[config.mk]
export PLATFORM = ihp-sg13g2
export DESIGN_NAME = rvee_pcgen
export DESIGN_NICKNAME = d
export VERILOG_FILES = /design/src/rtl/rvee_pcgen.sv
export SDC_FILE = /design/constraint.sdc
export NUM_CORES = 1
export LEC_CHECK = 0
export ABC_CLOCK_PERIOD_IN_PS = 2300
export CORE_ASPECT_RATIO = 1.25
export CORE_MARGIN = 25
export CORE_UTILIZATION = 27
export CTS_CLUSTER_SIZE = 7
export DETAILED_ROUTE_END_ITERATION = 6
export DONT_BUFFER_PORTS = 1
export HOLD_SLACK_MARGIN = 0.12
export PLACE_DENSITY = 0.49
export SETUP_SLACK_MARGIN = 0.02
export SLEW_MARGIN = 20
export SYNTH_ARGS = -nofsm -noshare
export SYNTH_HDL_FRONTEND = slang
export SYNTH_SLANG_ARGS = --single-unit
[constraint.sdc]
create_clock -name clk -period 2.3 [get_ports clk]
set_input_delay 0.575 -clock clk [delete_from_list [all_inputs] [get_ports clk]]
set_output_delay 0.575 -clock clk [all_outputs]
set_load 0.05 [all_outputs]
[src/rtl/rvee_pcgen.sv]
// Program-counter generator: sequential fetch addresses with a valid/ready handshake,
// plus jump and one-cycle-delayed conditional-branch redirects from exec.
module rvee_pcgen #(
  parameter int              XLEN       = 32,
  parameter logic [XLEN-1:0] RESET_PC   = '0,
  parameter int              INSN_BYTES = 4
) (
  input  logic            clk,
  input  logic            rst,
  input  logic            ready,
  input  logic            ready_ff,
  input  logic            jmp,
  input  logic            bcc,
  input  logic [XLEN-1:0] jmp_base,
  input  logic [XLEN-1:0] jmp_offset,
  output logic            valid,
  output logic [XLEN-1:0] pc,
  output logic [XLEN-1:0] pc_ff,
  output logic            jmp_ff,
  output logic            jmp_out
);

  typedef enum logic [1:0] {
    S_RST,
    S_RUN,
    S_BCC
  } state_t;

  state_t          state;
  state_t          state_next;
  logic [XLEN-1:0] tgt;
  logic [XLEN-1:0] btgt;
  logic            transfer;
  logic            redirect;
  logic [XLEN-1:0] redirect_pc;
  logic            latch_btgt;

  // Bit 0 is cleared as for RISC-V JALR; any other misalignment is left for exec to trap.
  assign tgt      = (jmp_base + jmp_offset) & ~XLEN'(1);
  assign valid    = (state != S_RST);
  assign transfer = valid & ready;

  // NOTE: every always_comb output gets a default first so no path infers a latch.
  always_comb begin
    state_next  = state;
    redirect    = 1'b0;
    redirect_pc = tgt;
    latch_btgt  = 1'b0;
    case (state)
      S_RST: state_next = S_RUN;
      S_RUN: begin
        if (jmp) begin
          redirect = 1'b1;
        end else if (bcc) begin
          latch_btgt = 1'b1;
          state_next = S_BCC;
        end
      end
      S_BCC: begin
        state_next  = S_RUN;
        redirect    = jmp;
        redirect_pc = btgt;
      end
      default: state_next = S_RST;
    endcase
  end

  // NOTE: sequential state uses non-blocking assignments so every register samples
  // pre-edge values regardless of statement order.
  always_ff @(posedge clk) begin
    if (rst) begin
      state   <= S_RST;
      pc      <= RESET_PC;
      pc_ff   <= RESET_PC;
      btgt    <= '0;
      jmp_ff  <= 1'b0;
      jmp_out <= 1'b0;
    end else begin
      state  <= state_next;
      jmp_ff <= redirect;

      if (redirect)      pc <= redirect_pc;
      else if (transfer) pc <= pc + XLEN'(INSN_BYTES);

      // Only an accepted fetch moves pc_ff; a registered-idle fetch stage keeps it put.
      if (transfer)       pc_ff <= pc;
      else if (!ready_ff) pc_ff <= pc_ff;

      if (latch_btgt) btgt <= tgt;

      if (redirect)      jmp_out <= 1'b1;
      else if (transfer) jmp_out <= 1'b0;
    end
  end

  // A second bcc before the first resolves has no defined meaning; it is ignored above.
  bcc_while_pending : assert property (@(posedge clk) disable iff (rst) !(state == S_BCC && bcc))
    else $error("rvee_pcgen: bcc asserted while a branch is pending");

endmodule

Yosys cells after proc, flatten, opt, wreduce, memory -nomap -nowiden
Index checks and enable logic that the tools add are counted.
{"block": "op_classes", "bitwise_logic": 1, "n_mul": 0, "n_mux": 13, "div_mod_pow": 0, "reduce_logical": 5, "addsub": 2, "shift": 0, "order_cmp": 0, "eq_ne": 4}
{"op": "32-bit two-way mux", "n": 3}
{"op": "32-bit by 3-bit adder with 32-bit output, second input constant", "n": 1}
{"op": "32-bit adder", "n": 1}
{"op": "1-bit two-way mux", "n": 6}
{"op": "2-bit two-way mux", "n": 2}
{"op": "2-bit inequality test, second input constant", "n": 2}
{"op": "2-bit case mux with 2 select lines", "n": 1}
{"op": "2-bit nonzero test", "n": 2}
{"op": "2-bit by 1-bit == test with 1-bit output, second input constant", "n": 1}
{"op": "2-bit == test, second input constant", "n": 1}
{"op": "2-bit logical NOT", "n": 1}
{"op": "1-bit case mux with 2 select lines", "n": 1}
{"op": "2-bit AND reduction", "n": 1}
{"op": "2-bit OR reduction", "n": 1}
{"op": "1-bit bitwise AND", "n": 1}
{"block": "totals", "ff_bits": 99, "memories": 0, "output_inout_bits": 67, "inputBits": 70, "latch_bits": 0, "rom_bits": 0, "ram_bits": 0}

Logic depth before layout (Yosys ltp)
Gate-level depths: netlist of run 1.
{"block": "depth", "word_depth": 4, "depth_mapped": 16, "depth_no_buf": 11}

Least setup slack after synthesis of run 1
No wires, ideal clock.
{"block": "synth_timing", "kind": "input to register", "start": "in jmp_offset[8]", "end": "reg pc[26]", "setup_ps": 122, "slack_ps": -123, "cell_stages": 15, "arrival_time_ps": 2301, "required_ps": 2178, "path_cell_list": "buf_2 > xnor2_1 > nor4_1 > nand4_1 > a21o_2 > and3_2 > buf_8 > a221oi_1 > or4_1 > buf_4 > and2_2 > buf_8 > mux2_1 > a221oi_1 > o21ai_1"}
{"block": "synth_via", "elab_chain_cells": 3}
{"element": "from (decl)", "line_no": "15", "rtl": "input logic [XLEN-1:0] jmp_offset,"}
{"element": "32-bit adder", "line_no": "39", "rtl": "assign tgt = (jmp_base + jmp_offset) & ~XLEN'(1);"}
{"element": "32-bit two-way mux", "line_no": "49", "rtl": "case (state)"}
{"element": "32-bit two-way mux", "line_no": "82", "rtl": "if (redirect) pc <= redirect_pc;"}
{"element": "to (signal assigned)", "line_no": "82"}
{"element": "to (signal assigned)", "line_no": "83", "rtl": "else if (transfer) pc <= pc + XLEN'(INSN_BYTES);"}
{"element": "to (decl)", "line_no": "17", "rtl": "output logic [XLEN-1:0] pc,"}
No other way between the ends.
A chain may end at the register's enable or synchronous reset.

Worst setup path after layout of run 1
{"block": "layout_timing", "start": "in jmp_base[9]", "end": "reg pc[30]"}
{"block": "layout_via", "elab_chain_cells": 3}
{"element": "from (decl)", "line_no": "14", "rtl": "input logic [XLEN-1:0] jmp_base,"}
{"element": "32-bit adder", "line_no": "39"}
{"element": "32-bit two-way mux", "line_no": "49"}
{"element": "32-bit two-way mux", "line_no": "82"}
No other way between the ends.

==> results.md, run 1 <==
- Sort of element at the end of the critical path: register
- Wirelength, routed: roughly 29 mm
- Mean instance size in the synthesized netlist: 13.8 um^2
- Unrepaired setup endpoints after global routing: false
- Proportion of power drawn by flip-flops and latches: 52.0%
- Slew of the pin with the lowest slew margin: 407 ps
- Initial standard-cell utilization of the core: between 20% and 30%
- Switching fraction of total power: 21.9%
- Setup CP Type: input port to register
- Deepest level of the CTS H-tree: 4
- N_taps: 0
- Total Power: 4.73 mW
- Series of cell instances along the critical path: xnor2_1, nor4_2, nand4_1, a21o_2, nand4_1, buf_4, nand2_2, a221oi_1, buf_2, a21o_1, o21ai_1, xnor2_1, o21ai_1
- Die extent in x: 241 um
- Cell total after placement: approximately 1,000
- Worst VDD drop: 5.11 mV
- Achievable frequency: approximately 0.48 GHz
- Share of the clock period used by the worst path: 90.8%
- Power per standard cell area: roughly 340 nW/um^2
- Number of distinct library cells after synthesis: 38
- Die height: 289 um
- CP Data Required Time: 2470 ps
- CP Launch Point: jmp_base[9]
- Antenna Cells: 0
- Clock Latency Late Sink: 300 ps
- Number of synthesis warnings: 1
- Total internal power: approximately 3.7 mW
- Cell area after synthesis: 12,300 um^2
- Leading cell type in the layout, fill and taps excluded: sg13g2_nand2_1
- Failing checks: max-fanout violations
- Number of nets still failing antenna checks after routing: 0
- # DRC: 0
- Sink count of the clock tree: 97
- Number of max-fanout violations in the final report: 1
- 1st-pass router iterations: 4
- Metal4 wirelength from detailed routing: 159 um
- Number of port buffers: 0
- Detail Route Metal3 WL: about 14 mm
- Cts bufs inserted: 17
- Total leakage power: 1950 nW
- Share of power burned in the clock network: 34.2%
- Final setup violating endpoints: 0
- Routed wirelength normalized by instance count: 27.6 um
- Proportion of layout cells with a drive suffix above 1: 3.52%
- Post-CTS clock slew at the launch and capture registers of the worst setup and hold paths: 30 ps
- Cell types with the largest area share after synthesis: sg13g2_dfrbpq_1 (39%), sg13g2_nand2_1 (9.8%), sg13g2_a21oi_1 (8.5%)
- Library cell used as clock root buffer: sg13g2_buf_8
- Switching power: 1.04 mW
- Status: complete, but fails checks
- Critical Path Max Stage Delay: 210 ps
- CP max FO: 5
- Routability congestion estimate: 0.513
- Number of vias per cell after detailed routing: approximately 5.6
- Final critical-path required period: approximately 2100 ps
- Vias: 5,935
- Hold crit path type: register to register
- Top-area cell type share of the netlist area: 38.5%
- Combinational share of power: roughly 14%
- Post-CTS Resized: 0
- Number of antenna violations at the first check in global routing: 0
- Number of DRC markers after the initial detailed-route iteration: between 200 and 300
- Startpoint kind of the worst setup timing path: input port
- Total global-route track usage: 5.51%
- TritonCTS clock tree: done
- Seq cells post-synth: 97
- Grt total ovfl: 0
- Maximum count of clock buffers along a single path: 2
- Metal2 wire length: about 15 mm
- Number of nets at the end of the flow: roughly 1,100
- Relative slew slack: 83.8%
- Max-slew violations: 0
- Startpoint of the lowest-slack register-to-register path: pc[4]
- Max Clock Skew: 6.17 ps
- Commonest non-fill, non-tap cells in the layout: sg13g2_nand2_1 (166), sg13g2_a21oi_1 (115), sg13g2_dfrbpq_1 (97), sg13g2_tiehi (97), sg13g2_buf_1 (97)
- Vias in the first global route: 6,149
- Number of placement rows: 62
- Final TNS setup: 0 ps
- Pin count of the biggest net entering global routing: 90
- Library cell contributing the largest single delay on the critical path: sg13g2_a221oi_1
- # Max-Cap Violations: 0
- Sequential fraction of the synthesis area: 38.5%
- Die Area: 69,700 um^2
- HPWL after detailed placement: 23.6 mm
- Number of buffers inserted for hold repair after clock tree synthesis: 0
- Final standard cell count with taps included and fillers excluded: 1,051
- Uppermost layer routed: Metal4
- Top Ports: 137
- Reg-to-reg setup timing slack: 350 ps
- Critical Path AT: between 2000 and 2500 ps
- Area Growth Syn to Fin: 13.6%
- CORE AREA: 44,700 um^2
- Wire length of the first global-routing pass: 43.5 mm
- Final number of hold-violating endpoints: 0
- Number of instances in the synthesized netlist: ~900
- Yosys top cell by area: sg13g2_dfrbpq_1
- Post-CTS setup buffer count: 0
- Worst Hold Launch: btgt[25]
## logic make-up (layout without fill, tap and decap cells)
group | Yosys count | after routing | share of synthesized area [%]
other cells | 2 | 99 | 0.118
mux | 11 | 11 | 1.62
flops | 97 | 97 | 38.5
xor+xnor | 91 | 91 | 10.7
compound gates | 209 | 209 | 17.0
simple gates | 382 | 382 | 25.4
buf+inv | 100 | 162 | 6.55
## path summary, 6_finish.rpt
check / to / depth (start not counted)
max: pc[30] / 13
min: btgt[25] / 2
max reg2reg: pc[31] / 11
min reg2reg: btgt[25] / 2
## critical path, delay by kind of cell
| family | cells | cell delay (ps) |
|---|---|---|
| AOI/OAI and AO/OA | 5 | 720 |
| and+or+nand+nor | 4 | 420 |
| buffers and inverters | 2 | 270 |
| xor gates and xnor gates | 2 | 280 |
## metal layers
metal / vias to the layer above / GRT usage, %
Metal1: 3277 / -
Metal2: 2617 / 13.2
Metal3: 41 / 9.24
Metal5: - / 0
Metal4: 0 / 0
## power groups by stage
stage | registers (mW) | logic, mW | clock network (mW)
after floorplan | 2.54 | 0.465 | 0
after global placement | 2.49 | 0.664 | 0
after detailed placement | 2.49 | 0.667 | 0
after CTS | 2.46 | 0.670 | 1.65
after global routing | 2.47 | 0.747 | 1.72
final | 2.46 | 0.651 | 1.62
## synth_stat cells, drive strengths merged
| cell type | number |
|---|---|
| a21o | 14 |
| a21oi | 117 |
| a221oi | 23 |
| a22oi | 9 |
| and2 | 25 |
| and3 | 7 |
| and4 | 3 |
| buf | 76 |
| dfrbpq | 97 |
| inv | 24 |
| mux2 | 11 |
| nand2 | 168 |
| nand2b | 11 |
| nand3 | 25 |
| nand3b | 5 |
| nand4 | 9 |
| nor2 | 76 |
| nor2b | 7 |
| nor3 | 26 |
| nor4 | 7 |
| o21ai | 46 |
| or2 | 12 |
| or4 | 1 |
| tiehi | 1 |
| tielo | 1 |
| xnor2 | 56 |
| xor2 | 35 |
## state kept, by name, summed over array words and instances, names as in the netlist
register,flops
btgt,31
pc,31
pc_ff,31
state,2
jmp_ff,1
jmp_out,1
## metrics by stage
step / util, % / area (um^2) / hold slack [ps] / setup slack, ps
final: 31.4 / 14000 / 284 / 211
after global routing: 31.4 / 14000 / 308 / 23.8
after CTS: 31.4 / 14000 / 288 / 193
after detailed placement: 29.5 / 13200 / 280 / -119
after global placement: 29.5 / 13200 / 276 / -113
after floorplan: - / 13200 / 265 / -36.7
## area by class of cell
type,instances,area [um^2]
inverters,24,143
clock inverters,15,81.6
tie cells,99,719
repair buffers,106,797
flip-flops and latches,97,4750
fillers,3083,30600
multi-input cells,693,6770
clock buffers,17,749
(Power assumes the default switching activity.)
==> inputs of run 2 (changes only) <==
PLACE_DENSITY = 0.39   (was 0.49)
==> results.md, run 2 (same netlist as run 1, synthesis figures left out) <==
- Final TNS setup: 0 ps
- Biggest regs: btgt (31), pc (31), pc_ff (31)
- Series of cell instances along the critical path: xnor2_1, nor4_2, nand4_1, a21o_2, nand4_1, buf_4, nand2_2, a221oi_1, buf_2, a21o_1, o21ai_1, xnor2_1, o21ai_1
- Sort of element at the end of the critical path: register
- Area Growth Syn to Fin: 14.0%
- Number of placement rows: 62
- Status: complete, but fails checks
- 1st-pass router iterations: 6
- Pin count of the biggest net entering global routing: 90
- Cell total after placement: around 1,000
- Max Clock Skew: ~9.1 ps
- Die extent in x: roughly 240 um
- Logic depth of the worst register-to-register path: 11
- Worst R2R End: pc[31]
- Vias: 5,895
- Number of nets still failing antenna checks after routing: 0
- Library cell used as clock root buffer: sg13g2_buf_8
- Startpoint of the lowest-slack register-to-register path: pc[4]
- Share of the clock period used by the worst path: about nine tenths
- # Max-Cap Violations: 0
- Power per standard cell area: 337 nW/um^2
- Post-CTS Resized: 0
- Wirelength, routed: 29.6 mm
- Failing checks: max-fanout violations
- Number of DRC markers after the initial detailed-route iteration: 290
- Post-CTS setup buffer count: 0
- Setup CP Type: input port to register
- Proportion of layout cells with a drive suffix above 1: 3.40%
- Final critical-path required period: around 2100 ps
- Number of nets at the end of the flow: 1,115
- HPWL after detailed placement: 23.8 mm
- Top Ports: 137
- Total global-route track usage: roughly 5.6%
- CP max FO: 5
- Metal3 demand-to-capacity share in global routing: 9.95%
- Commonest non-fill, non-tap cells in the layout: sg13g2_nand2_1 (166), sg13g2_a21oi_1 (115), sg13g2_buf_1 (105)
- Routed wirelength normalized by instance count: about 28 um
- Deepest level of the CTS H-tree: 4
- Antenna Cells: 0
- CP Launch Point: jmp_base[9]
- Initial standard-cell utilization of the core: 27.6%
- Final setup violating endpoints: 0
- Final number of hold-violating endpoints: 0
- Total leakage power: 1940 nW
- Post-CTS clock slew at the launch and capture registers of the worst setup and hold paths: 30 ps
- Maximum count of clock buffers along a single path: 2
- Vias in the first global route: between 6,000 and 7,000
- Slew of the pin with the lowest slew margin: 346 ps
- # DRC: 0
- Wire length of the first global-routing pass: 44.2 mm
- Grt total ovfl: 0
- Unrepaired setup endpoints after global routing: false
- Routability congestion estimate: 0.513
- Leading cell type in the layout, fill and taps excluded: sg13g2_nand2_1
- Critical Path Max Stage Delay: 210 ps
- Achievable frequency: 0.484 GHz
- CORE AREA: 44,700 um^2
- Clock Latency Late Sink: roughly 300 ps
- Number of port buffers: 0
- Startpoint kind of the worst setup timing path: input port
- Number of max-fanout violations in the final report: 1
- Cts bufs inserted: 17
- Worst VDD drop: ~23 mV
- Die Area: roughly 70,000 um^2
- Metal2 usage: 12.9%
- CP endpoint: btgt[30]
- Placed Area: 13,200 um^2
- CP Data Required Time: 2470 ps
- Relative slew slack: 86.2%
- Number of antenna violations at the first check in global routing: 0
- N_taps: 0
- Sink count of the clock tree: 97
- Area of all placed cells without fillers: 14,100 um^2
- Hold crit path type: register to register
- Max-slew violations: 0
- Critical Path AT: ~2200 ps
- Die height: 289 um
- Number of vias per cell after detailed routing: 5.57
- Post-layout util: 31.5%
- Number of buffers inserted for hold repair after clock tree synthesis: 0
- Library cell contributing the largest single delay on the critical path: sg13g2_a221oi_1
- Final standard cell count with taps included and fillers excluded: 1,058
- Most utilized layer in the global route result: Metal2
- TritonCTS clock tree: done
- GR Layer Usage Metal4: 0%
- Reg-to-reg setup timing slack: 380 ps
[run 2: how the worst min path moves through the flow]
stage                         from        to  slack [ps]  depth (start not counted)
after global routing      btgt[30]  btgt[30]         300                          2
after detailed placement  btgt[30]  btgt[30]         280                          2
after floorplan           btgt[25]  btgt[25]         270                          2
after CTS                 btgt[30]  btgt[30]         290                          2
final                     btgt[31]  btgt[31]         290                          2
after global placement    btgt[30]  btgt[30]         280                          2
[run 2: where the power goes]
group          switching [mW]  internal, mW
clock                   0.546          1.06
combinational           0.412         0.249
sequential             0.0705          2.39
total                    1.03          3.70
[run 2: worst max-delay path, delay by kind of cell]
family          cells  cell delay, ps
xor+xnor            2             280
buf+inv             2             260
compound gates      5             720
simple gates        4             390
[run 2: final cells by class]
type                            count  area, um^2
Tie cell                           99         719
Inverter                           24         143
Clock inverter                     15        81.6
Clock buffer                       17         749
Fill cell                        3089       30600
Sequential cell                    97        4750
Timing Repair Buffer              113         846
Multi-Input combinational cell    693        6770
[run 2: per-stage QoR]
step	power [mW]	setup WS, ps	hold slack [ps]
floorplan	3.00	-36.7	265
global placement	3.16	-111	280
detailed placement	3.17	-112	283
CTS	4.81	207	291
global route	4.96	51.5	298
finish	4.73	235	288
[run 2: per-layer routing]
layer	wire length [um]	vias to the layer above
Metal4	93	0
Metal1	-	3291
Metal3	14300	20
Metal2	15100	2584
Metal5	0	-
